This design was run with modified .lib files in place of the original ASAP7 PDK's. Gate delays, capacitances and power were changed (see the excerpt below), so these are not the results of the original ASAP7. The PDK's .lef, .gds and wire RC files are unchanged.

$ cat src/rtl/ser_frame_pkg.sv
// Shared definitions for the serial frame receiver: receive-state encoding
// and the default frame geometry used by ser_frame_rx.
package ser_frame_pkg;

    // Default number of data bits carried by one frame.
    localparam int DATA_W_DEF       = 32'sd8;

    // Default number of clock cycles per serial bit (must be even, >= 2).
    localparam int CLKS_PER_BIT_DEF = 32'sd4;

    // Receive FSM states.
    typedef enum logic [2:0] {
        ST_IDLE  = 3'd0,  // line idle, waiting for a falling edge
        ST_START = 3'd1,  // half-bit wait to confirm the start bit
        ST_DATA  = 3'd2,  // sampling data bits at mid-bit
        ST_STOP  = 3'd3,  // sampling the stop bit
        ST_BREAK = 3'd4   // stop bit was low; wait for the line to return high
    } rx_state_e;

endpackage

$ cat src/rtl/sync_2ff.sv
// Two-flop synchronizer for a single asynchronous input bit. Both flops
// reset to RST_VAL so the output shows a known level during reset.
module sync_2ff #(
    parameter logic RST_VAL = 1'b1
) (
    input  logic clk,
    input  logic rst_n,
    input  logic d,
    output logic q
);

    logic meta_r;
    logic sync_r;

    // Shift the asynchronous input through two flops to settle metastability
    always_ff @(posedge clk or negedge rst_n) begin
        if (!rst_n) begin
            meta_r <= RST_VAL;
            sync_r <= RST_VAL;
        end else begin
            meta_r <= d;
            sync_r <= meta_r;
        end
    end

    assign q = sync_r;

endmodule

$ cat src/rtl/ser_frame_rx.sv
// Serial frame receiver: start bit, DATA_W data bits LSB first, stop bit.
// The line is synchronized, the start bit confirmed at mid-bit, data and
// stop bits sampled at mid-bit. A good frame is handed to a one-entry
// valid/ready output register; a frame arriving while that register is
// still occupied is dropped and reported with an overrun pulse.
module ser_frame_rx
    import ser_frame_pkg::*;
#(
    parameter int DATA_W       = DATA_W_DEF,
    parameter int CLKS_PER_BIT = CLKS_PER_BIT_DEF
) (
    input  logic              clk,
    input  logic              rst_n,
    input  logic              rx_in,
    input  logic              rx_ready,
    output logic [DATA_W-1:0] rx_data,
    output logic              rx_valid,
    output logic              frame_err,
    output logic              overrun
);

    // Timer counts cycles within one bit; counter indexes the data bit.
    localparam int TMR_W = $clog2(CLKS_PER_BIT);
    localparam int CNT_W = $clog2(DATA_W + 32'sd1);

    localparam logic [TMR_W-1:0] TMR_ZERO  = {TMR_W{1'b0}};
    localparam logic [TMR_W-1:0] TMR_ONE   = TMR_W'(1'b1);
    localparam logic [TMR_W-1:0] HALF_LAST = TMR_W'(CLKS_PER_BIT / 32'sd2 - 32'sd1);
    localparam logic [TMR_W-1:0] FULL_LAST = TMR_W'(CLKS_PER_BIT - 32'sd1);
    localparam logic [CNT_W-1:0] CNT_ZERO  = {CNT_W{1'b0}};
    localparam logic [CNT_W-1:0] CNT_ONE   = CNT_W'(1'b1);
    localparam logic [CNT_W-1:0] BIT_LAST  = CNT_W'(DATA_W - 32'sd1);

    logic              line_s;
    rx_state_e         state_r;
    rx_state_e         state_nxt_s;
    logic [TMR_W-1:0]  timer_r;
    logic [TMR_W-1:0]  timer_nxt_s;
    logic [CNT_W-1:0]  cnt_r;
    logic [CNT_W-1:0]  cnt_nxt_s;
    logic [DATA_W-1:0] shift_r;
    logic [DATA_W-1:0] shift_nxt_s;
    logic              deliver_s;
    logic              ferr_s;
    logic              done_r;
    logic [1:0]        settle_r;
    logic              armed_r;
    logic [DATA_W-1:0] rx_data_r;
    logic              rx_valid_r;
    logic              frame_err_r;
    logic              overrun_r;

    sync_2ff #(
        .RST_VAL (1'b1)
    ) u_sync (
        .clk   (clk),
        .rst_n (rst_n),
        .d     (rx_in),
        .q     (line_s)
    );

    // Arm start detection only once the synchronizer carries real samples
    // and the line has been seen idle-high; a frame cut by reset is ignored
    always_ff @(posedge clk or negedge rst_n) begin
        if (!rst_n) begin
            settle_r <= 2'b00;
            armed_r  <= 1'b0;
        end else begin
            settle_r <= {settle_r[0], 1'b1};
            if (settle_r[1] && line_s) begin
                armed_r <= 1'b1;
            end
        end
    end

    // Receive FSM state, bit timer, bit counter and shift register
    always_ff @(posedge clk or negedge rst_n) begin
        if (!rst_n) begin
            state_r <= ST_IDLE;
            timer_r <= TMR_ZERO;
            cnt_r   <= CNT_ZERO;
            shift_r <= {DATA_W{1'b0}};
            done_r  <= 1'b0;
        end else begin
            state_r <= state_nxt_s;
            timer_r <= timer_nxt_s;
            cnt_r   <= cnt_nxt_s;
            shift_r <= shift_nxt_s;
            done_r  <= deliver_s;
        end
    end

    // Next-state logic: mid-bit sampling driven by the bit timer
    always_comb begin
        state_nxt_s = state_r;
        timer_nxt_s = timer_r + TMR_ONE;
        cnt_nxt_s   = cnt_r;
        shift_nxt_s = shift_r;
        deliver_s   = 1'b0;
        ferr_s      = 1'b0;
        case (state_r)
            ST_IDLE: begin
                timer_nxt_s = TMR_ZERO;
                cnt_nxt_s   = CNT_ZERO;
                if (armed_r && !line_s) begin
                    state_nxt_s = ST_START;
                end else begin
                    state_nxt_s = ST_IDLE;
                end
            end
            ST_START: begin
                if (timer_r == HALF_LAST) begin
                    timer_nxt_s = TMR_ZERO;
                    if (!line_s) begin
                        state_nxt_s = ST_DATA;
                    end else begin
                        state_nxt_s = ST_IDLE;
                    end
                end else begin
                    state_nxt_s = ST_START;
                end
            end
            ST_DATA: begin
                if (timer_r == FULL_LAST) begin
                    timer_nxt_s = TMR_ZERO;
                    shift_nxt_s = {line_s, shift_r[DATA_W-1:1]};
                    if (cnt_r == BIT_LAST) begin
                        cnt_nxt_s   = CNT_ZERO;
                        state_nxt_s = ST_STOP;
                    end else begin
                        cnt_nxt_s   = cnt_r + CNT_ONE;
                        state_nxt_s = ST_DATA;
                    end
                end else begin
                    state_nxt_s = ST_DATA;
                end
            end
            ST_STOP: begin
                if (timer_r == FULL_LAST) begin
                    timer_nxt_s = TMR_ZERO;
                    if (line_s) begin
                        deliver_s   = 1'b1;
                        state_nxt_s = ST_IDLE;
                    end else begin
                        ferr_s      = 1'b1;
                        state_nxt_s = ST_BREAK;
                    end
                end else begin
                    state_nxt_s = ST_STOP;
                end
            end
            ST_BREAK: begin
                timer_nxt_s = TMR_ZERO;
                if (line_s) begin
                    state_nxt_s = ST_IDLE;
                end else begin
                    state_nxt_s = ST_BREAK;
                end
            end
            default: begin
                timer_nxt_s = TMR_ZERO;
                cnt_nxt_s   = CNT_ZERO;
                state_nxt_s = ST_IDLE;
            end
        endcase
    end

    // Output register: accept handshakes, load delivered words, flag drops
    always_ff @(posedge clk or negedge rst_n) begin
        if (!rst_n) begin
            rx_data_r   <= {DATA_W{1'b0}};
            rx_valid_r  <= 1'b0;
            frame_err_r <= 1'b0;
            overrun_r   <= 1'b0;
        end else begin
            frame_err_r <= ferr_s;
            overrun_r   <= 1'b0;
            if (done_r) begin
                if (rx_valid_r && !rx_ready) begin
                    overrun_r <= 1'b1;
                end else begin
                    rx_data_r  <= shift_r;
                    rx_valid_r <= 1'b1;
                end
            end else if (rx_valid_r && rx_ready) begin
                rx_valid_r <= 1'b0;
            end else begin
                rx_valid_r <= rx_valid_r;
            end
        end
    end

    assign rx_data   = rx_data_r;
    assign rx_valid  = rx_valid_r;
    assign frame_err = frame_err_r;
    assign overrun   = overrun_r;

endmodule

$ cat config.mk
export PLATFORM = asap7
export DESIGN_NAME = ser_frame_rx
export DESIGN_NICKNAME = d
export VERILOG_FILES = /design/src/rtl/ser_frame_pkg.sv /design/src/rtl/sync_2ff.sv /design/src/rtl/ser_frame_rx.sv
export SDC_FILE = /design/constraint.sdc
export NUM_CORES = 1
export LEC_CHECK = 0
export BC_NLDM_LIB_FILES = /design/modified/asap7sc7p5t_AO_RVT_FF_nldm_211120.lib /design/modified/asap7sc7p5t_INVBUF_RVT_FF_nldm_220122.lib /design/modified/asap7sc7p5t_OA_RVT_FF_nldm_211120.lib /design/modified/asap7sc7p5t_SIMPLE_RVT_FF_nldm_211120.lib /design/modified/asap7sc7p5t_SEQ_RVT_FF_nldm_220123.lib
export BUFFER_PORTS_ARGS = -buffer_cell BUFx2_ASAP7_75t_R
export CAP_MARGIN = 20
export CORE_ASPECT_RATIO = 0.5
export CORE_MARGIN = 2
export CORE_UTILIZATION = 35
export CORNER = BC
export DETAILED_ROUTE_END_ITERATION = 7
export GPL_TIMING_DRIVEN = 0
export SLEW_MARGIN = 10
export SYNTH_ARGS = -nofsm -noshare
export SYNTH_HDL_FRONTEND = slang
export SYNTH_SLANG_ARGS = --single-unit
$ cat constraint.sdc
# times in ps, capacitances in fF
create_clock -name clk -period 120 [get_ports clk]
set_clock_uncertainty 5 [all_clocks]
set_input_delay 6 -clock clk [delete_from_list [all_inputs] [get_ports clk]]
set_output_delay 6 -clock clk [all_outputs]
set_load 5 [all_outputs]
$ cat asap7_excerpts/config.mk
# From asap7/config.mk (excerpt)
# The design's config.mk overrides what is set with ?=.
export DONT_USE_CELLS          = *x1p*_ASAP7* *xp*_ASAP7*
export DONT_USE_CELLS          += SDF* ICG*
export PLACE_DENSITY ?= 0.60
export MIN_ROUTING_LAYER       ?= M2
export MIN_CLK_ROUTING_LAYER   ?= M4
export MAX_ROUTING_LAYER       ?= M7
$ cat asap7_excerpts/tech.lef
# From asap7/lef/asap7_tech_1x_201209.lef (excerpt)
LAYER M1
  TYPE ROUTING ;
  DIRECTION VERTICAL ;
  PITCH 0.036 ;
  WIDTH 0.018 ;
END M1
LAYER M2
  TYPE ROUTING ;
  DIRECTION HORIZONTAL ;
  WIDTH 0.018 ;
  PITCH 0.045 0.036 ;
END M2
LAYER M3
  TYPE ROUTING ;
  DIRECTION VERTICAL ;
  PITCH 0.036 ;
  WIDTH 0.018 ;
END M3
LAYER M4
  TYPE ROUTING ;
  DIRECTION HORIZONTAL ;
  PITCH 0.048 ;
  WIDTH 0.024 ;
END M4
LAYER M5
  TYPE ROUTING ;
  DIRECTION VERTICAL ;
  PITCH 0.048 ;
  WIDTH 0.024 ;
END M5
LAYER M6
  TYPE ROUTING ;
  DIRECTION HORIZONTAL ;
  PITCH 0.064 ;
  WIDTH 0.032 ;
END M6
LAYER M7
  TYPE ROUTING ;
  DIRECTION VERTICAL ;
  PITCH 0.064 ;
  WIDTH 0.032 ;
  TYPE ROUTING ;
  DIRECTION VERTICAL ;
END M7
# From asap7/lef/asap7sc7p5t_28_R_1x_220121a.lef (excerpt)
SITE asap7sc7p5t
  CLASS CORE ;
  SIZE 0.054 BY 0.270 ;
END asap7sc7p5t
$ cat asap7_excerpts/setRC.tcl
# From asap7/setRC.tcl (excerpt)
# Resistance in kohm and capacitance in fF, per um of wire. Final timing uses extracted values instead.
set_layer_rc -layer M2 -resistance 4.62311E-02 -capacitance 1.84542E-01
set_layer_rc -layer M3 -resistance 3.63251E-02 -capacitance 1.53955E-01
set_layer_rc -layer M4 -resistance 2.03083E-02 -capacitance 1.89434E-01
set_layer_rc -layer M5 -resistance 1.93005E-02 -capacitance 1.71593E-01
set_layer_rc -layer M6 -resistance 1.18619E-02 -capacitance 1.76146E-01
set_layer_rc -layer M7 -resistance 1.25311E-02 -capacitance 1.47030E-01
set_wire_rc -signal -resistance 3.23151E-02 -capacitance 1.73323E-01
set_wire_rc -clock -resistance 5.13971E-02 -capacitance 1.44549E-01
$ cat asap7_excerpts/modified/cells.lib
/* Modified .lib (not the original ASAP7 values) */
/* Excerpt of the modified library that the flow read. It holds, for a selection of cell families,
   the type with the most instances after synthesis (run 1). It also covers part of the worst setup
   path after synthesis (run 1). Delay tables are given for some arcs of that path, cut to the rows
   and columns near its slews and loads. Where several tables fit an arc's edges, the slowest sets
   its delay; tables that set no delay on this path are left out. The other tables are samples, cut
   to their first index points. Units and nominal conditions, the same in each file, are given once.
   Everything else is left out. */
/* /design/modified/asap7sc7p5t_AO_RVT_FF_nldm_211120.lib (modified) */
library (asap7sc7p5t_AO_RVT_FF_nldm_211120) {
  delay_model : table_lookup;
  capacitive_load_unit (1,ff);
  leakage_power_unit : "1pW";
  time_unit : "1ps";
  voltage_unit : "1V";
  nom_voltage : 0.77;
  lu_table_template (delay_template_7x7_x1) {
    variable_1 : input_net_transition;
    variable_2 : total_output_net_capacitance;
  }
  cell (AOI21x1_ASAP7_75t_R) {
    area : 0.11664;
    leakage_power () {
      value : 117.957;
    }
    pin (Y) {
      direction : output;
      function : "(!A1 * !B) + (!A2 * !B)";
      max_capacitance : 23.04;
      timing () {
        related_pin : "A1";
        timing_sense : negative_unate;
        timing_type : combinational;
        cell_rise (delay_template_7x7_x1) {
          index_1 ("5, 10, 20");
          index_2 ("0.36, 0.72");
          values ( \
            "4.53579, 5.32332", \
            "5.25035, 6.12584", \
            "6.22798, 7.23607" \
          );
        }
      }
    }
    pin (A1) {
      direction : input;
      capacitance : 1.48775;
      rise_capacitance : 1.46794;
      fall_capacitance : 1.48775;
    }
    pin (A2) {
      direction : input;
      capacitance : 1.30772;
      rise_capacitance : 1.30661;
      fall_capacitance : 1.30772;
    }
    pin (B) {
      direction : input;
      capacitance : 1.48994;
      rise_capacitance : 1.48994;
      fall_capacitance : 1.48696;
    }
  }
}
/* /design/modified/asap7sc7p5t_INVBUF_RVT_FF_nldm_220122.lib (modified) */
library (asap7sc7p5t_INVBUF_RVT_FF_nldm_211120) {
  lu_table_template (delay_template_7x7_x1) {
    variable_1 : input_net_transition;
    variable_2 : total_output_net_capacitance;
  }
  cell (BUFx6f_ASAP7_75t_R) {
    area : 0.1458;
    leakage_power () {
      value : 347.037;
    }
    pin (Y) {
      direction : output;
      function : "A";
      max_capacitance : 184.32;
      timing () {
        related_pin : "A";
        timing_sense : positive_unate;
        timing_type : combinational;
        cell_fall (delay_template_7x7_x1) {
          index_1 ("5, 10");
          index_2 ("2.88, 5.76, 11.52, 23.04");
          values ( \
            "12.012, 13.6918, 16.5147, 21.5225", \
            "13.7661, 15.4336, 18.2774, 23.275" \
          );
        }
      }
    }
    pin (A) {
      direction : input;
      capacitance : 1.7731;
      rise_capacitance : 1.7731;
      fall_capacitance : 1.76839;
    }
  }
  cell (INVx1_ASAP7_75t_R) {
    area : 0.04374;
    leakage_power () {
      value : 61.6446;
    }
    pin (Y) {
      direction : output;
      function : "!A";
      max_capacitance : 46.08;
      timing () {
        related_pin : "A";
        timing_sense : negative_unate;
        timing_type : combinational;
        cell_rise (delay_template_7x7_x1) {
          index_1 ("5, 10");
          index_2 ("0.72, 1.44, 2.88");
          values ( \
            "3.86104, 5.32916, 8.20395", \
            "4.9598, 6.57931, 9.44115" \
          );
        }
      }
    }
    pin (A) {
      direction : input;
      capacitance : 0.676879;
      rise_capacitance : 0.676841;
      fall_capacitance : 0.676879;
    }
  }
}
/* /design/modified/asap7sc7p5t_OA_RVT_FF_nldm_211120.lib (modified) */
library (asap7sc7p5t_OA_RVT_FF_nldm_211120) {
  lu_table_template (delay_template_7x7_x1) {
    variable_1 : input_net_transition;
    variable_2 : total_output_net_capacitance;
  }
  power_lut_template (power_template_7x7_x1) {
    variable_1 : input_transition_time;
    variable_2 : total_output_net_capacitance;
  }
  cell (OA21x2_ASAP7_75t_R) {
    area : 0.10206;
    leakage_power () {
      value : 123.129;
    }
    pin (Y) {
      direction : output;
      function : "(A1 * B) + (A2 * B)";
      max_capacitance : 92.16;
      timing () {
        related_pin : "B";
        timing_sense : positive_unate;
        timing_type : combinational;
        when : "(A1 * !A2)";
        cell_rise (delay_template_7x7_x1) {
          index_1 ("10, 20");
          index_2 ("1.44, 2.88");
          values ( \
            "15.7676, 18.113", \
            "17.4171, 19.7591" \
          );
        }
      }
      internal_power () {
        related_pin : "B";
        when : "(!A1 * A2)";
        rise_power (power_template_7x7_x1) {
          index_1 ("5, 10, 20");
          index_2 ("1.44, 2.88, 5.76");
          values ( \
            "0.163614, 0.171186, 0.179623", \
            "0.159168, 0.166237, 0.175123", \
            "0.155584, 0.160643, 0.163759" \
          );
        }
      }
    }
    pin (A1) {
      direction : input;
      capacitance : 0.661642;
      rise_capacitance : 0.652828;
      fall_capacitance : 0.661642;
    }
    pin (A2) {
      direction : input;
      capacitance : 0.693884;
      rise_capacitance : 0.693884;
      fall_capacitance : 0.69381;
    }
    pin (B) {
      direction : input;
      capacitance : 0.680863;
      rise_capacitance : 0.680863;
      fall_capacitance : 0.6733;
    }
  }
}
/* /design/modified/asap7sc7p5t_SIMPLE_RVT_FF_nldm_211120.lib (modified) */
library (asap7sc7p5t_SIMPLE_RVT_FF_nldm_250407) {
  lu_table_template (delay_template_7x7) {
    variable_1 : input_net_transition;
    variable_2 : total_output_net_capacitance;
  }
  power_lut_template (power_template_7x7) {
    variable_1 : input_transition_time;
    variable_2 : total_output_net_capacitance;
  }
  cell (AND2x2_ASAP7_75t_R) {
    area : 0.08748;
    cell_leakage_power : 101.442;
    leakage_power () {
      value : 101.442;
    }
    pin (Y) {
      direction : output;
      function : "(A * B)";
      max_capacitance : 92.16;
      timing () {
        related_pin : "A";
        timing_sense : positive_unate;
        timing_type : combinational;
        cell_rise (delay_template_7x7) {
          index_1 ("5, 10");
          index_2 ("1.44, 2.88");
          values ( \
            "8.79588, 10.302", \
            "9.38298, 10.8877" \
          );
        }
      }
      internal_power () {
        related_pin : "B";
        rise_power (power_template_7x7) {
          index_1 ("5, 10, 20");
          index_2 ("1.44, 2.88, 5.76");
          values ( \
            "0.571699, 0.59079, 0.609166", \
            "0.563055, 0.579742, 0.599977", \
            "0.552175, 0.562497, 0.584171" \
          );
        }
      }
    }
    pin (A) {
      direction : input;
      capacitance : 0.554216;
      rise_capacitance : 0.554216;
      fall_capacitance : 0.543151;
    }
    pin (B) {
      direction : input;
      capacitance : 0.565471;
      rise_capacitance : 0.564616;
      fall_capacitance : 0.565471;
    }
  }
  cell (NAND2x1_ASAP7_75t_R) {
    area : 0.08748;
    cell_leakage_power : 127.06;
    leakage_power () {
      value : 127.06;
    }
    pin (Y) {
      direction : output;
      function : "(!A) + (!B)";
      max_capacitance : 46.08;
      timing () {
        related_pin : "B";
        timing_sense : negative_unate;
        timing_type : combinational;
        cell_rise (delay_template_7x7) {
          index_1 ("10, 20, 40");
          index_2 ("0.72, 1.44");
          values ( \
            "8.35014, 10.6105", \
            "10.7494, 13.7388", \
            "14.2628, 18.1793" \
          );
        }
      }
    }
    pin (A) {
      direction : input;
      capacitance : 0.992662;
      rise_capacitance : 0.992662;
      fall_capacitance : 0.961685;
    }
    pin (B) {
      direction : input;
      capacitance : 0.994106;
      rise_capacitance : 0.992625;
      fall_capacitance : 0.994106;
    }
  }
  cell (NOR2x1_ASAP7_75t_R) {
    area : 0.08748;
    cell_leakage_power : 91.2871;
    leakage_power () {
      value : 91.2871;
    }
    pin (Y) {
      direction : output;
      function : "(!A * !B)";
      max_capacitance : 46.08;
      timing () {
        related_pin : "A";
        timing_sense : negative_unate;
        timing_type : combinational;
        cell_rise (delay_template_7x7) {
          index_1 ("5, 10");
          index_2 ("0.72, 1.44");
          values ( \
            "6.93307, 8.86336", \
            "8.1784, 10.1703" \
          );
        }
      }
    }
    pin (A) {
      direction : input;
      capacitance : 1.32912;
      rise_capacitance : 1.28436;
      fall_capacitance : 1.32912;
    }
    pin (B) {
      direction : input;
      capacitance : 1.34711;
      rise_capacitance : 1.34711;
      fall_capacitance : 1.34472;
    }
  }
  cell (OR2x2_ASAP7_75t_R) {
    area : 0.08748;
    pin (Y) {
      direction : output;
      function : "(A) + (B)";
      max_capacitance : 92.16;
      timing () {
        related_pin : "A";
        timing_sense : positive_unate;
        timing_type : combinational;
        cell_fall (delay_template_7x7) {
          index_1 ("10, 20, 40");
          index_2 ("2.88, 5.76");
          values ( \
            "11.3463, 13.6427", \
            "12.5984, 14.8922", \
            "14.5705, 16.927" \
          );
        }
      }
    }
    pin (A) {
      direction : input;
      capacitance : 0.798025;
      rise_capacitance : 0.7805;
      fall_capacitance : 0.798025;
    }
    pin (B) {
      direction : input;
      capacitance : 0.795138;
      rise_capacitance : 0.795138;
      fall_capacitance : 0.794345;
    }
  }
  cell (OR3x1_ASAP7_75t_R) {
    area : 0.08748;
    cell_leakage_power : 109.21;
    leakage_power () {
      value : 109.21;
    }
    pin (Y) {
      direction : output;
      function : "(A) + (B) + (C)";
      max_capacitance : 46.08;
    }
    pin (A) {
      direction : input;
      capacitance : 0.908636;
      rise_capacitance : 0.908636;
      fall_capacitance : 0.906929;
    }
    pin (B) {
      direction : input;
      capacitance : 0.85233;
      rise_capacitance : 0.836029;
      fall_capacitance : 0.85233;
    }
    pin (C) {
      direction : input;
      capacitance : 0.898313;
      rise_capacitance : 0.880097;
      fall_capacitance : 0.898313;
    }
  }
  cell (OR4x1_ASAP7_75t_R) {
    area : 0.10206;
    pin (Y) {
      direction : output;
      function : "(A) + (B) + (C) + (D)";
      max_capacitance : 46.08;
      timing () {
        related_pin : "D";
        timing_sense : positive_unate;
        timing_type : combinational;
        cell_fall (delay_template_7x7) {
          index_1 ("5, 10");
          index_2 ("1.44, 2.88, 5.76");
          values ( \
            "15.8789, 18.5148, 22.952", \
            "16.3229, 18.956, 23.3928" \
          );
        }
      }
    }
    pin (A) {
      direction : input;
      capacitance : 0.913133;
      rise_capacitance : 0.913133;
      fall_capacitance : 0.910978;
    }
    pin (B) {
      direction : input;
      capacitance : 0.852967;
      rise_capacitance : 0.83698;
      fall_capacitance : 0.852967;
    }
    pin (C) {
      direction : input;
      capacitance : 0.851144;
      rise_capacitance : 0.833536;
      fall_capacitance : 0.851144;
    }
    pin (D) {
      direction : input;
      capacitance : 0.876316;
      rise_capacitance : 0.857171;
      fall_capacitance : 0.876316;
    }
  }
  cell (TIEHIx1_ASAP7_75t_R) {
    area : 0.04374;
    cell_leakage_power : 0.864846;
    leakage_power () {
      value : 0.864846;
    }
    pin (H) {
      direction : output;
      function : "1";
    }
  }
}
/* /design/modified/asap7sc7p5t_SEQ_RVT_FF_nldm_220123.lib (modified) */
library (asap7sc7p5t_SEQ_RVT_FF_nldm_220123) {
  lu_table_template (delay_template_7x7) {
    variable_1 : input_net_transition;
    variable_2 : total_output_net_capacitance;
  }
  power_lut_template (passive_power_template_7x1) {
    variable_1 : input_transition_time;
  }
  cell (DFFASRHQNx1_ASAP7_75t_R) {
    area : 0.37908;
    leakage_power () {
      value : 339.394;
    }
    pin (QN) {
      direction : output;
      function : "IQN";
      max_capacitance : 46.08;
      timing () {
        related_pin : "CLK";
        timing_sense : non_unate;
        timing_type : rising_edge;
        cell_fall (delay_template_7x7) {
          index_1 ("5, 10");
          index_2 ("2.88, 5.76");
          values ( \
            "27.5864, 33.27", \
            "28.4938, 34.1757" \
          );
        }
      }
    }
    pin (CLK) {
      direction : input;
      capacitance : 0.644035;
      rise_capacitance : 0.644035;
      fall_capacitance : 0.643786;
      internal_power () {
        when : "(!D * !RESETN * !SETN * !QN)";
        rise_power (passive_power_template_7x1) {
          index_1 ("5, 10");
          values ( \
            "0.24084, 0.237355" \
          );
        }
      }
    }
    pin (D) {
      direction : input;
      capacitance : 0.797989;
      rise_capacitance : 0.797989;
      fall_capacitance : 0.794254;
    }
    pin (RESETN) {
      direction : input;
      capacitance : 1.02772;
      rise_capacitance : 1.02772;
      fall_capacitance : 1.02439;
    }
    pin (SETN) {
      direction : input;
      capacitance : 1.49051;
      rise_capacitance : 1.4875;
      fall_capacitance : 1.49051;
    }
    ff (IQN,IQNN) {
      clear : "!SETN";
      clocked_on : "CLK";
      next_state : "!D";
      preset : "!RESETN";
    }
  }
}
(results with the modified .lib)
# After elaboration in Yosys (flattened, before gate mapping)

Cells that the tools add are included.

Register bits after elaboration: 34
Output and inout port bits: 11

Add/sub/neg operators: 2
Eq/ne operators: 9
Reduce and logical (&&, ||, !) cells: 14
Muxes and demuxes: 25
Bitwise logic cells: 2

Operators with widths:

| operator                                             | number |
|---|---|
| case mux 3 bit (5 select lines)                      | 1 |
| 2-to-1 mux 1 bit                                     | 13 |
| 2-to-1 mux 3 bit                                     | 4 |
| 2-to-1 mux 4 bit                                     | 2 |
| case mux 4 bit (2 select lines)                      | 1 |
| AND reduction 2 bit                                  | 4 |
| equality test 3 x 2 -> 1 bit (second input constant) | 2 |
| 2-to-1 mux 2 bit                                     | 3 |
| adder 4 x 1 -> 4 bit (second input constant)         | 1 |
| equality test 4 x 3 -> 1 bit (second input constant) | 1 |
| logical AND 1 bit                                    | 4 |
| inequality test 2 bit (second input constant)        | 2 |
| case mux 2 bit (2 select lines)                      | 1 |
| equality test 3 x 1 -> 1 bit (second input constant) | 1 |
| equality test 3 bit (second input constant)          | 1 |
| zero test 3 bit                                      | 1 |
| OR reduction 3 bit                                   | 1 |
| adder 2 x 1 -> 2 bit (second input constant)         | 1 |
| equality test 2 x 1 -> 1 bit (second input constant) | 1 |
| equality test 2 bit (second input constant)          | 1 |
| zero test 1 bit                                      | 2 |
| inverter 1 bit                                       | 2 |
| nonzero test 2 bit                                   | 1 |
| OR reduction 2 bit                                   | 1 |

# Longest topological paths before layout

Gate-level depths: netlist (run 1).

Depth after elaboration: 4
Depth in mapped cells: 6
Gate-level depth less buffers: 4

# Hierarchy

From an unflattened synthesis (run 1), not the netlist that was laid out.

Cells, all modules: 142
Area, all modules: 22.570 um^2

Modules (own cells, without submodules):

| module       | cells each | times used | area an instance (um^2) |
|---|---|---|---|
| ser_frame_rx | 137        | 1          | 21.651 |
| sync_2ff     | 5          | 1          | 0.919 |

# Least setup slack after synthesis (run 1)

Ideal clock, no wire load.

Path kind: reg-to-reg
Start point: register timer_r[0]
End point: register shift_r[7]
Setup slack: 4.6 ps
Clock period less this slack: 115.4 ps
Data arrival time: 101.8 ps
Buffers on the path: 1
Data required time: 106.4 ps
Cell stages (with the launch flop): 6
Cells stage by stage: DFFASRHQNx1 -> OR2x2 -> OR4x1 -> BUFx6f -> NAND2x1 -> OA21x2

Word-level cells in the longest chain between the ends: 2

RTL lines:

| what                          | RTL line            | source |
|---|---|---|
| start: declaration            | ser_frame_rx.sv:37  | `logic [TMR_W-1:0] timer_r;` |
| start signal: assignment      | ser_frame_rx.sv:86  | `timer_r <= timer_nxt_s;` |
| equality test 2 bit           | ser_frame_rx.sv:124 | `if (timer_r == FULL_LAST) begin` |
| AND reduction 2 bit (no line) | n/a                 |  |
| end signal: assignment        | ser_frame_rx.sv:82  | `shift_r <= {DATA_W{1'b0}};` |
| end signal: assignment        | ser_frame_rx.sv:88  | `shift_r <= shift_nxt_s;` |
| end: declaration              | ser_frame_rx.sv:41  | `logic [DATA_W-1:0] shift_r;` |

Every way passes these cells.
A chain may end at the register's enable or synchronous reset.

# Worst setup path after layout (run 1)

Start point: register state_r[1]
End point: register cnt_r[2]

Word-level cells in the longest chain between the ends: 4
Elaborated cells on any way between the ends: 9
Those cells by class: eq/ne (5); mux (1); bitwise (1); reduce/logical (2)

RTL lines:

| what                                              | RTL line            | source |
|---|---|---|
| start: declaration                                | ser_frame_rx.sv:35  | `rx_state_e state_r;` |
| start signal: assignment                          | ser_frame_rx.sv:85  | `state_r <= state_nxt_s;` |
| equality test 3 bit, or another cell as far along | ser_frame_rx.sv:101 | `case (state_r)` |
| OR reduction 3 bit (no line)                      | n/a                 |  |
| inverter 1 bit (no line)                          | n/a                 |  |
| AND reduction 2 bit (no line)                     | n/a                 |  |
| end signal: assignment                            | ser_frame_rx.sv:87  | `cnt_r <= cnt_nxt_s;` |
| end: declaration                                  | ser_frame_rx.sv:39  | `logic [CNT_W-1:0] cnt_r;` |

Several ways; a longest one is shown, not always the timed one.

# Use of the excerpt's cells after synthesis (run 1)

Instances and area:

| library cell                  | number | area (um^2) |
|---|---|---|
| DFFASRHQNx1                   | 34     | 12.889 |
| INVx1                         | 24     | 1.050 |
| OA21x2                        | 15     | 1.531 |
| AND2x2                        | 14     | 1.225 |
| NAND2x1                       | 10     | 0.875 |
| NOR2x1                        | 9      | 0.787 |
| AOI21x1                       | 7      | 0.816 |
| BUFx6f                        | 2      | 0.292 |
| OR3x1                         | 2      | 0.175 |
| OR4x1                         | 1      | 0.102 |
| OR2x2                         | 1      | 0.087 |
| TIEHIx1                       | 1      | 0.044 |
| types not in the excerpt (14) | 24     | 2.595 |
| total                         | 144    | 22.468 |

# Cell delays on the worst setup path before layout (run 1)

Ideal clock, no wire load.

Path kind: reg-to-reg
Clock arrival at the launching flip-flop: 0.0 ps

Arc by arc:

| library cell | arc       | edge in and out | input transition (ps) | fanout | load (fF) | cell delay (ps) |
|---|---|---|---|---|---|---|
| DFFASRHQNx1  | CLK -> QN | rise -> fall    | 0.0                   | 6      | 4.75      | 30.4 |
| OR2x2        | A -> Y    | fall -> fall    | 21.0                  | 5      | 3.60      | 13.3 |
| OR4x1        | D -> Y    | fall -> fall    | 7.5                   | 1      | 1.77      | 16.7 |
| BUFx6f       | A -> Y    | fall -> fall    | 8.6                   | 9      | 10.84     | 17.4 |
| NAND2x1      | B -> Y    | fall -> rise    | 13.0                  | 1      | 0.68      | 8.9 |
| OA21x2       | B -> Y    | rise -> rise    | 12.0                  | 1      | 0.80      | 15.0 |

Data arrival time: 101.8 ps
Data required time: 106.4 ps
Setup slack: 4.6 ps

(results with the modified .lib)
==> impl_metrics.env, run 1 <==
export IMPL_outcome="completed"
export IMPL_clock_latency_ps=44
export IMPL_max_vdd_ir_drop_uv=23300
export IMPL_rows=20
export IMPL_grt_pass1_wl_microns=583
export IMPL_dp_slack_ps=-2.34
export IMPL_initial_core_util=0.370
export IMPL_antennaDiodeCount=0
export IMPL_synth_area_top_cells="DFFASRHQNx1 57%, OA21x2 6.8%, AND2x2 5.5%"
export IMPL_synth_top_area_share=0.574
export IMPL_yosys_warnings=1
export IMPL_cp_max_fo=11
export IMPL_rrSetupSlack_ps=5
export IMPL_total_power_uw=1400
export IMPL_synth_compound_area_frac=0.148
export IMPL_p_leak_uw=0.0196
export IMPL_io_pins=15
export IMPL_cts_root_buf="BUFx4"
export IMPL_grt_use_m4=0.0105
export IMPL_cts_htree_levels=2
export IMPL_syn_avg_cell_area_sq_um=0.156
export IMPL_async_reset_ff_frac=1.00
export IMPL_synth_most_common_cell="DFFASRHQNx1"
export IMPL_clock_path_buffers=2
export IMPL_gr_usage_m2=0.0647
export IMPL_syn_inst=144
export IMPL_rsz0062_at_grt="no"
export IMPL_p_per_area_nw_per_um2=50400
export IMPL_portBuffers=14
export IMPL_final_nets=215
export IMPL_drc=0
export IMPL_gp_congestion=0.532
export IMPL_slew_headroom=0.553
export IMPL_worstPathArrival_ps=146
export IMPL_cts_made_buffers=5
export IMPL_regArea_sq_um=12.9
export IMPL_die_area_sq_um=148
export IMPL_setup_viol=0
export IMPL_fin_ws_ps=5.12
export IMPL_drt_pass1_iter_count=3
export IMPL_synth_largest_area_cell="DFFASRHQNx1"
export IMPL_seq_area_frac_synth=0.574
export IMPL_path_clk_slew_ps=18
export IMPL_min_period_ps=115
export IMPL_start_kind="flop"
export IMPL_path_class="reg2reg"
export IMPL_die_w_microns=15.3
export IMPL_synth_simple_area_share=0.195
export IMPL_grt_total_usage=0.0312
export IMPL_setup_worst_path_end_class="flop"
export IMPL_wire_per_inst_microns=1.41
export IMPL_ys_flop_type="DFFASRHQNx1"
export IMPL_drtIter0Drc=42
export IMPL_cts_tree="built"
export IMPL_first_global_vias=1327
export IMPL_slew_viol_final=0
export IMPL_synth_comb_area_leader="simple AND/OR/NAND/NOR gates"
export IMPL_synthTopCellsByCount="34 x DFFASRHQNx1, 24 x INVx1, 15 x OA21x2, 14 x AND2x2, 10 x NAND2x1"
export IMPL_dpl_hpwl_microns=255
export IMPL_gr_total_overflow=0
export IMPL_via_per_inst=5.65
export IMPL_crit_required_ps=151
export IMPL_netlist_area_sq_um=22.5
export IMPL_layout_drive_gt1_share=0.344
export IMPL_coreArea_sq_um=60.7
export IMPL_die_height_microns=9.67
export IMPL_synth_seq_cells=34
export IMPL_busiest_layer="M2"
export IMPL_clock_fmax_ghz=8.70
export IMPL_vias=1423
export IMPL_cts_sinks=34
export IMPL_synth_fa_ha_area_frac=0
export IMPL_tightest_slew_ps=143
export IMPL_grt_m3_usage=0.0636
export IMPL_area_delta_synth_final_pct=23.6
export IMPL_multi_input_area_sq_um=7.73
export IMPL_wirelength_microns=356
export IMPL_drv_cap=0
export IMPL_ant_nets=0
export IMPL_yosys_cell_types_count=26
export IMPL_hp_class="in2async"
export IMPL_synth_xor_area_frac=0
export IMPL_grt_max_degree=35
export IMPL_fill_cells=314
export IMPL_hold_viol=0
export IMPL_min_period_over_period=0.957
layout make-up:
type	instances	area share
plain buffers	2	0.0126
clock buffers	5	0.0184
clock inverters	3	0.00630
inverters	25	0.0399
multi-input cells	79	0.278
flip-flops and latches	34	0.464
well taps	40	0.0420
tie cells	35	0.0551
repair buffers	29	0.0835
path summary, 6_finish.rpt:
| kind | from | endpoint | depth (start not counted) |
|---|---|---|---|
| max | state_r[1] | cnt_r[2] | 4 |
| min | rst_n | rx_data[2] | 2 |
| max reg2reg | state_r[1] | cnt_r[2] | 4 |
| min reg2reg | settle_r[0] | settle_r[1] | 1 |
| max in group asynchronous | rst_n | u_sync.meta_r | 2 |
| min in group clk | rx_ready | overrun | 6 |
where the power goes:
| part | switching, uW | internal (uW) | leakage (uW) |
|---|---|---|---|
| Clock | 174 | 77.4 | 0.000691 |
| Sequential | 149 | 419 | 0.00682 |
| Combinational | 350 | 230 | 0.0121 |
placed cells by master, fill, tap and decap left out, types with 2 or more instances in the layout:
cell,Yosys,final
AND4x1,3,3
BUFx3,1,5
DFFASRHQNx1,34,34
INVx2,1,2
INVx1,24,25
TIEHIx1,1,35
NOR2x1,9,9
OR4x2,1,2
BUFx6f,2,2
BUFx4,0,5
OR3x1,2,2
AO221x1,2,2
OA21x2,15,15
OAI21x1,2,2
BUFx2,1,23
NAND2x1,10,10
AND2x2,14,14
AOI21x1,7,7
AND3x1,7,7
kinds of logic after synthesis:
logic type / Yosys count
AOI/OAI and AO/OA: 30
buffers and inverters: 30
DFF: 34
other: 1
and+or+nand+nor: 49
registers in the layout, indices dropped and copies added, names as in the netlist, 2 cells and up:
register / cells
rx_data: 8
cnt_r: 4
settle_r: 2
shift_r: 8
timer_r: 2
state_r: 3
routing by layer:
metal	wire length, microns	share of wire
M7	0	0
M6	0	0
M5	14	0.039
M4	16	0.045
M3	175	0.49
M2	149	0.42
stage by stage:
stage          instances  cell area (sq um)  setup TNS [ps]   util  hold slack (ps)
2_1_floorplan        178               24.0               0      -            -14.2
3_3_place_gp         232               26.1           -1.28  0.431             6.67
4_1_cts              249               27.5               0  0.453             7.65
6_report             252               27.8               0  0.458             7.31
3_5_place_dp         232               26.1           -4.78  0.431             6.66
5_1_grt              252               27.8               0  0.458             9.03
worst max-delay path: stages, from the launching register on:
cell and delay [ps]:
DFFASRHQNx1 33, INVx1 14, AND4x1 27, AO32x1 17, AO21x1 9
timing repair:
item,in CTS,in global routing
hold buffers,9,0
gates resized for setup,1,0
hold endpoints to repair,27,0
setup endpoints to repair,4,3
setup buffers,2,4
pin swaps,0,2
Note: power is estimated with default switching activity, not from simulation.
==> run 2: changes to the inputs <==
PLACE_DENSITY = 0.67   (was unset)
(results with the modified .lib)
==> run 2 against run 1 <==
Net effect: fmax is 2.0% lower; utilization is 0.43 points lower; clock power is 6% higher; final cell count is 1.2% lower; worst setup slack worse by 2.4 ps; critical path depth stayed put; sequential share of layout area is 0.44 points higher; combinational power is 2% lower; non-clock buffer count is 3 lower; wire length is 3.9% lower; final area is 0.94% lower.
==> impl_metrics.env, run 2 (synthesis gave the netlist of run 1 again) <==
export IMPL_outcome="completed"
export IMPL_pwr_share_seq=0.409
export IMPL_ant_nets=0
export IMPL_gr_total_overflow=0
export IMPL_area_delta_synth_final_pct=22.5
export IMPL_wirelength_microns=342
export IMPL_drv_cap=0
export IMPL_crit_required_ps=151
export IMPL_holdWs_ps=7.08
export IMPL_wire_per_inst_microns=1.37
export IMPL_min_period_over_period=0.977
export IMPL_p_per_area_nw_per_um2=51200
export IMPL_worstPathArrival_ps=149
export IMPL_clock_fmax_ghz=8.53
export IMPL_p_int_uw=724
export IMPL_max_vdd_ir_drop_uv=23700
export IMPL_busiest_layer="M3"
export IMPL_grt_total_usage=0.0297
export IMPL_slew_viol_final=0
export IMPL_tightest_slew_ps=143
export IMPL_gp_congestion=0.547
export IMPL_cts_tree="built"
export IMPL_setup_worst_path_end_class="flop"
export IMPL_path_clk_slew_ps=20
export IMPL_rrSetupSlack_ps=3
export IMPL_cts_sinks=34
export IMPL_cp_max_fo=9
export IMPL_final_cell_mix="35 x TIEHIx1, 34 x DFFASRHQNx1, 24 x INVx1"
export IMPL_rr_worst_depth=4
export IMPL_cts_htree_levels=2
export IMPL_layout_drive_gt1_share=0.344
export IMPL_p_sw_uw=685
export IMPL_clkPwrFrac=0.189
export IMPL_rsz0062_at_grt="no"
export IMPL_cts_made_buffers=5
export IMPL_rows=20
export IMPL_grt_max_degree=35
export IMPL_p_leak_uw=0.0190
export IMPL_hp_class="in2async"
export IMPL_io_pins=15
export IMPL_min_period_ps=117
export IMPL_drtIter0Drc=47
export IMPL_gr_usage_m2=0.0613
export IMPL_power_frac_comb=0.403
export IMPL_final_nets=212
export IMPL_cts_root_buf="BUFx4"
export IMPL_switching_share=0.486
export IMPL_grt_use_m4=0.00970
export IMPL_slew_headroom=0.552
export IMPL_first_global_vias=1314
export IMPL_drt_pass1_iter_count=3
export IMPL_via_per_inst=5.61
export IMPL_setup_viol=0
export IMPL_clock_latency_ps=44
export IMPL_initial_core_util=0.370
export IMPL_start_kind="flop"
export IMPL_vias=1397
export IMPL_design_area_sq_um=27.5
export IMPL_path_class="reg2reg"
export IMPL_hold_viol=0
export IMPL_die_area_sq_um=148
export IMPL_antennaDiodeCount=0
export IMPL_drc=0
export IMPL_coreArea_sq_um=60.7
export IMPL_clock_path_buffers=2
export IMPL_mostFrequentLayoutCell="TIEHIx1"
export IMPL_dpl_hpwl_microns=246
export IMPL_die_w_microns=15.3
export IMPL_placed_cell_area_sq_um=26.1
export IMPL_grt_m3_usage=0.0615
export IMPL_grt_pass1_wl_microns=570
export IMPL_die_height_microns=9.67
export IMPL_portBuffers=14
[run 2: path summary, 6_finish.rpt]
kind / to / startpoint
min: rx_data[1] / rst_n
max reg2reg: shift_r[7] / timer_r[0]
min in group clk: overrun / rx_ready
max: shift_r[7] / timer_r[0]
max in group asynchronous: u_sync.meta_r / rst_n
min reg2reg: u_sync.q / u_sync.meta_r
[run 2: power groups by stage]
stage	Sequential (uW)	Combinational [uW]	Clock, uW
after floorplan	569	460	0
after global placement	584	548	0
after detailed placement	586	555	0
after CTS	577	577	273
after global routing	587	595	285
final	576	568	266
[run 2: through the flow]
step	setup TNS [ps]	utilization	instances	setup WS [ps]	power, uW
2_1_floorplan	0	-	178	4.60	1030
3_3_place_gp	-0.981	0.431	232	-0.981	1130
3_5_place_dp	-1.32	0.431	232	-0.719	1140
4_1_cts	-1.66	0.457	250	-1.66	1430
5_1_grt	0	0.454	249	0.0421	1470
6_report	0	0.454	249	2.72	1410
[run 2: critical path, stage by stage (launching register included)]
cell         delay (ps)
DFFASRHQNx1          34
OR2x2                14
OR4x2                28
NAND2x2              10
OA21x2               15
[run 2: area by class of cell]
type / count / area, sq um
plain buffers: 2 / 0.350
clock buffers: 5 / 0.510
clock inverters: 3 / 0.233
fillers: 310 / 33.1
inverters: 25 / 1.11
multi-input cells: 79 / 7.79
flip-flops and latches: 34 / 12.9
well taps: 40 / 1.17
tie cells: 35 / 1.53
repair buffers: 26 / 1.94
[run 2: per-layer routing]
layer  vias to the layer above  wire length, microns
M2                         772                   141
M1                         551                     -
M4                          15                    16
M3                          59                   171
M6                           0                     0
M5                           0                    13
M7                           -                     0
[run 2: repair_timing]
action	in CTS	in global routing
gates resized for setup	1	1
hold buffers	9	0
gates cloned	0	0
setup buffers	2	1
endpoints found under the setup margin	4	3
endpoints found under the hold margin	17	0
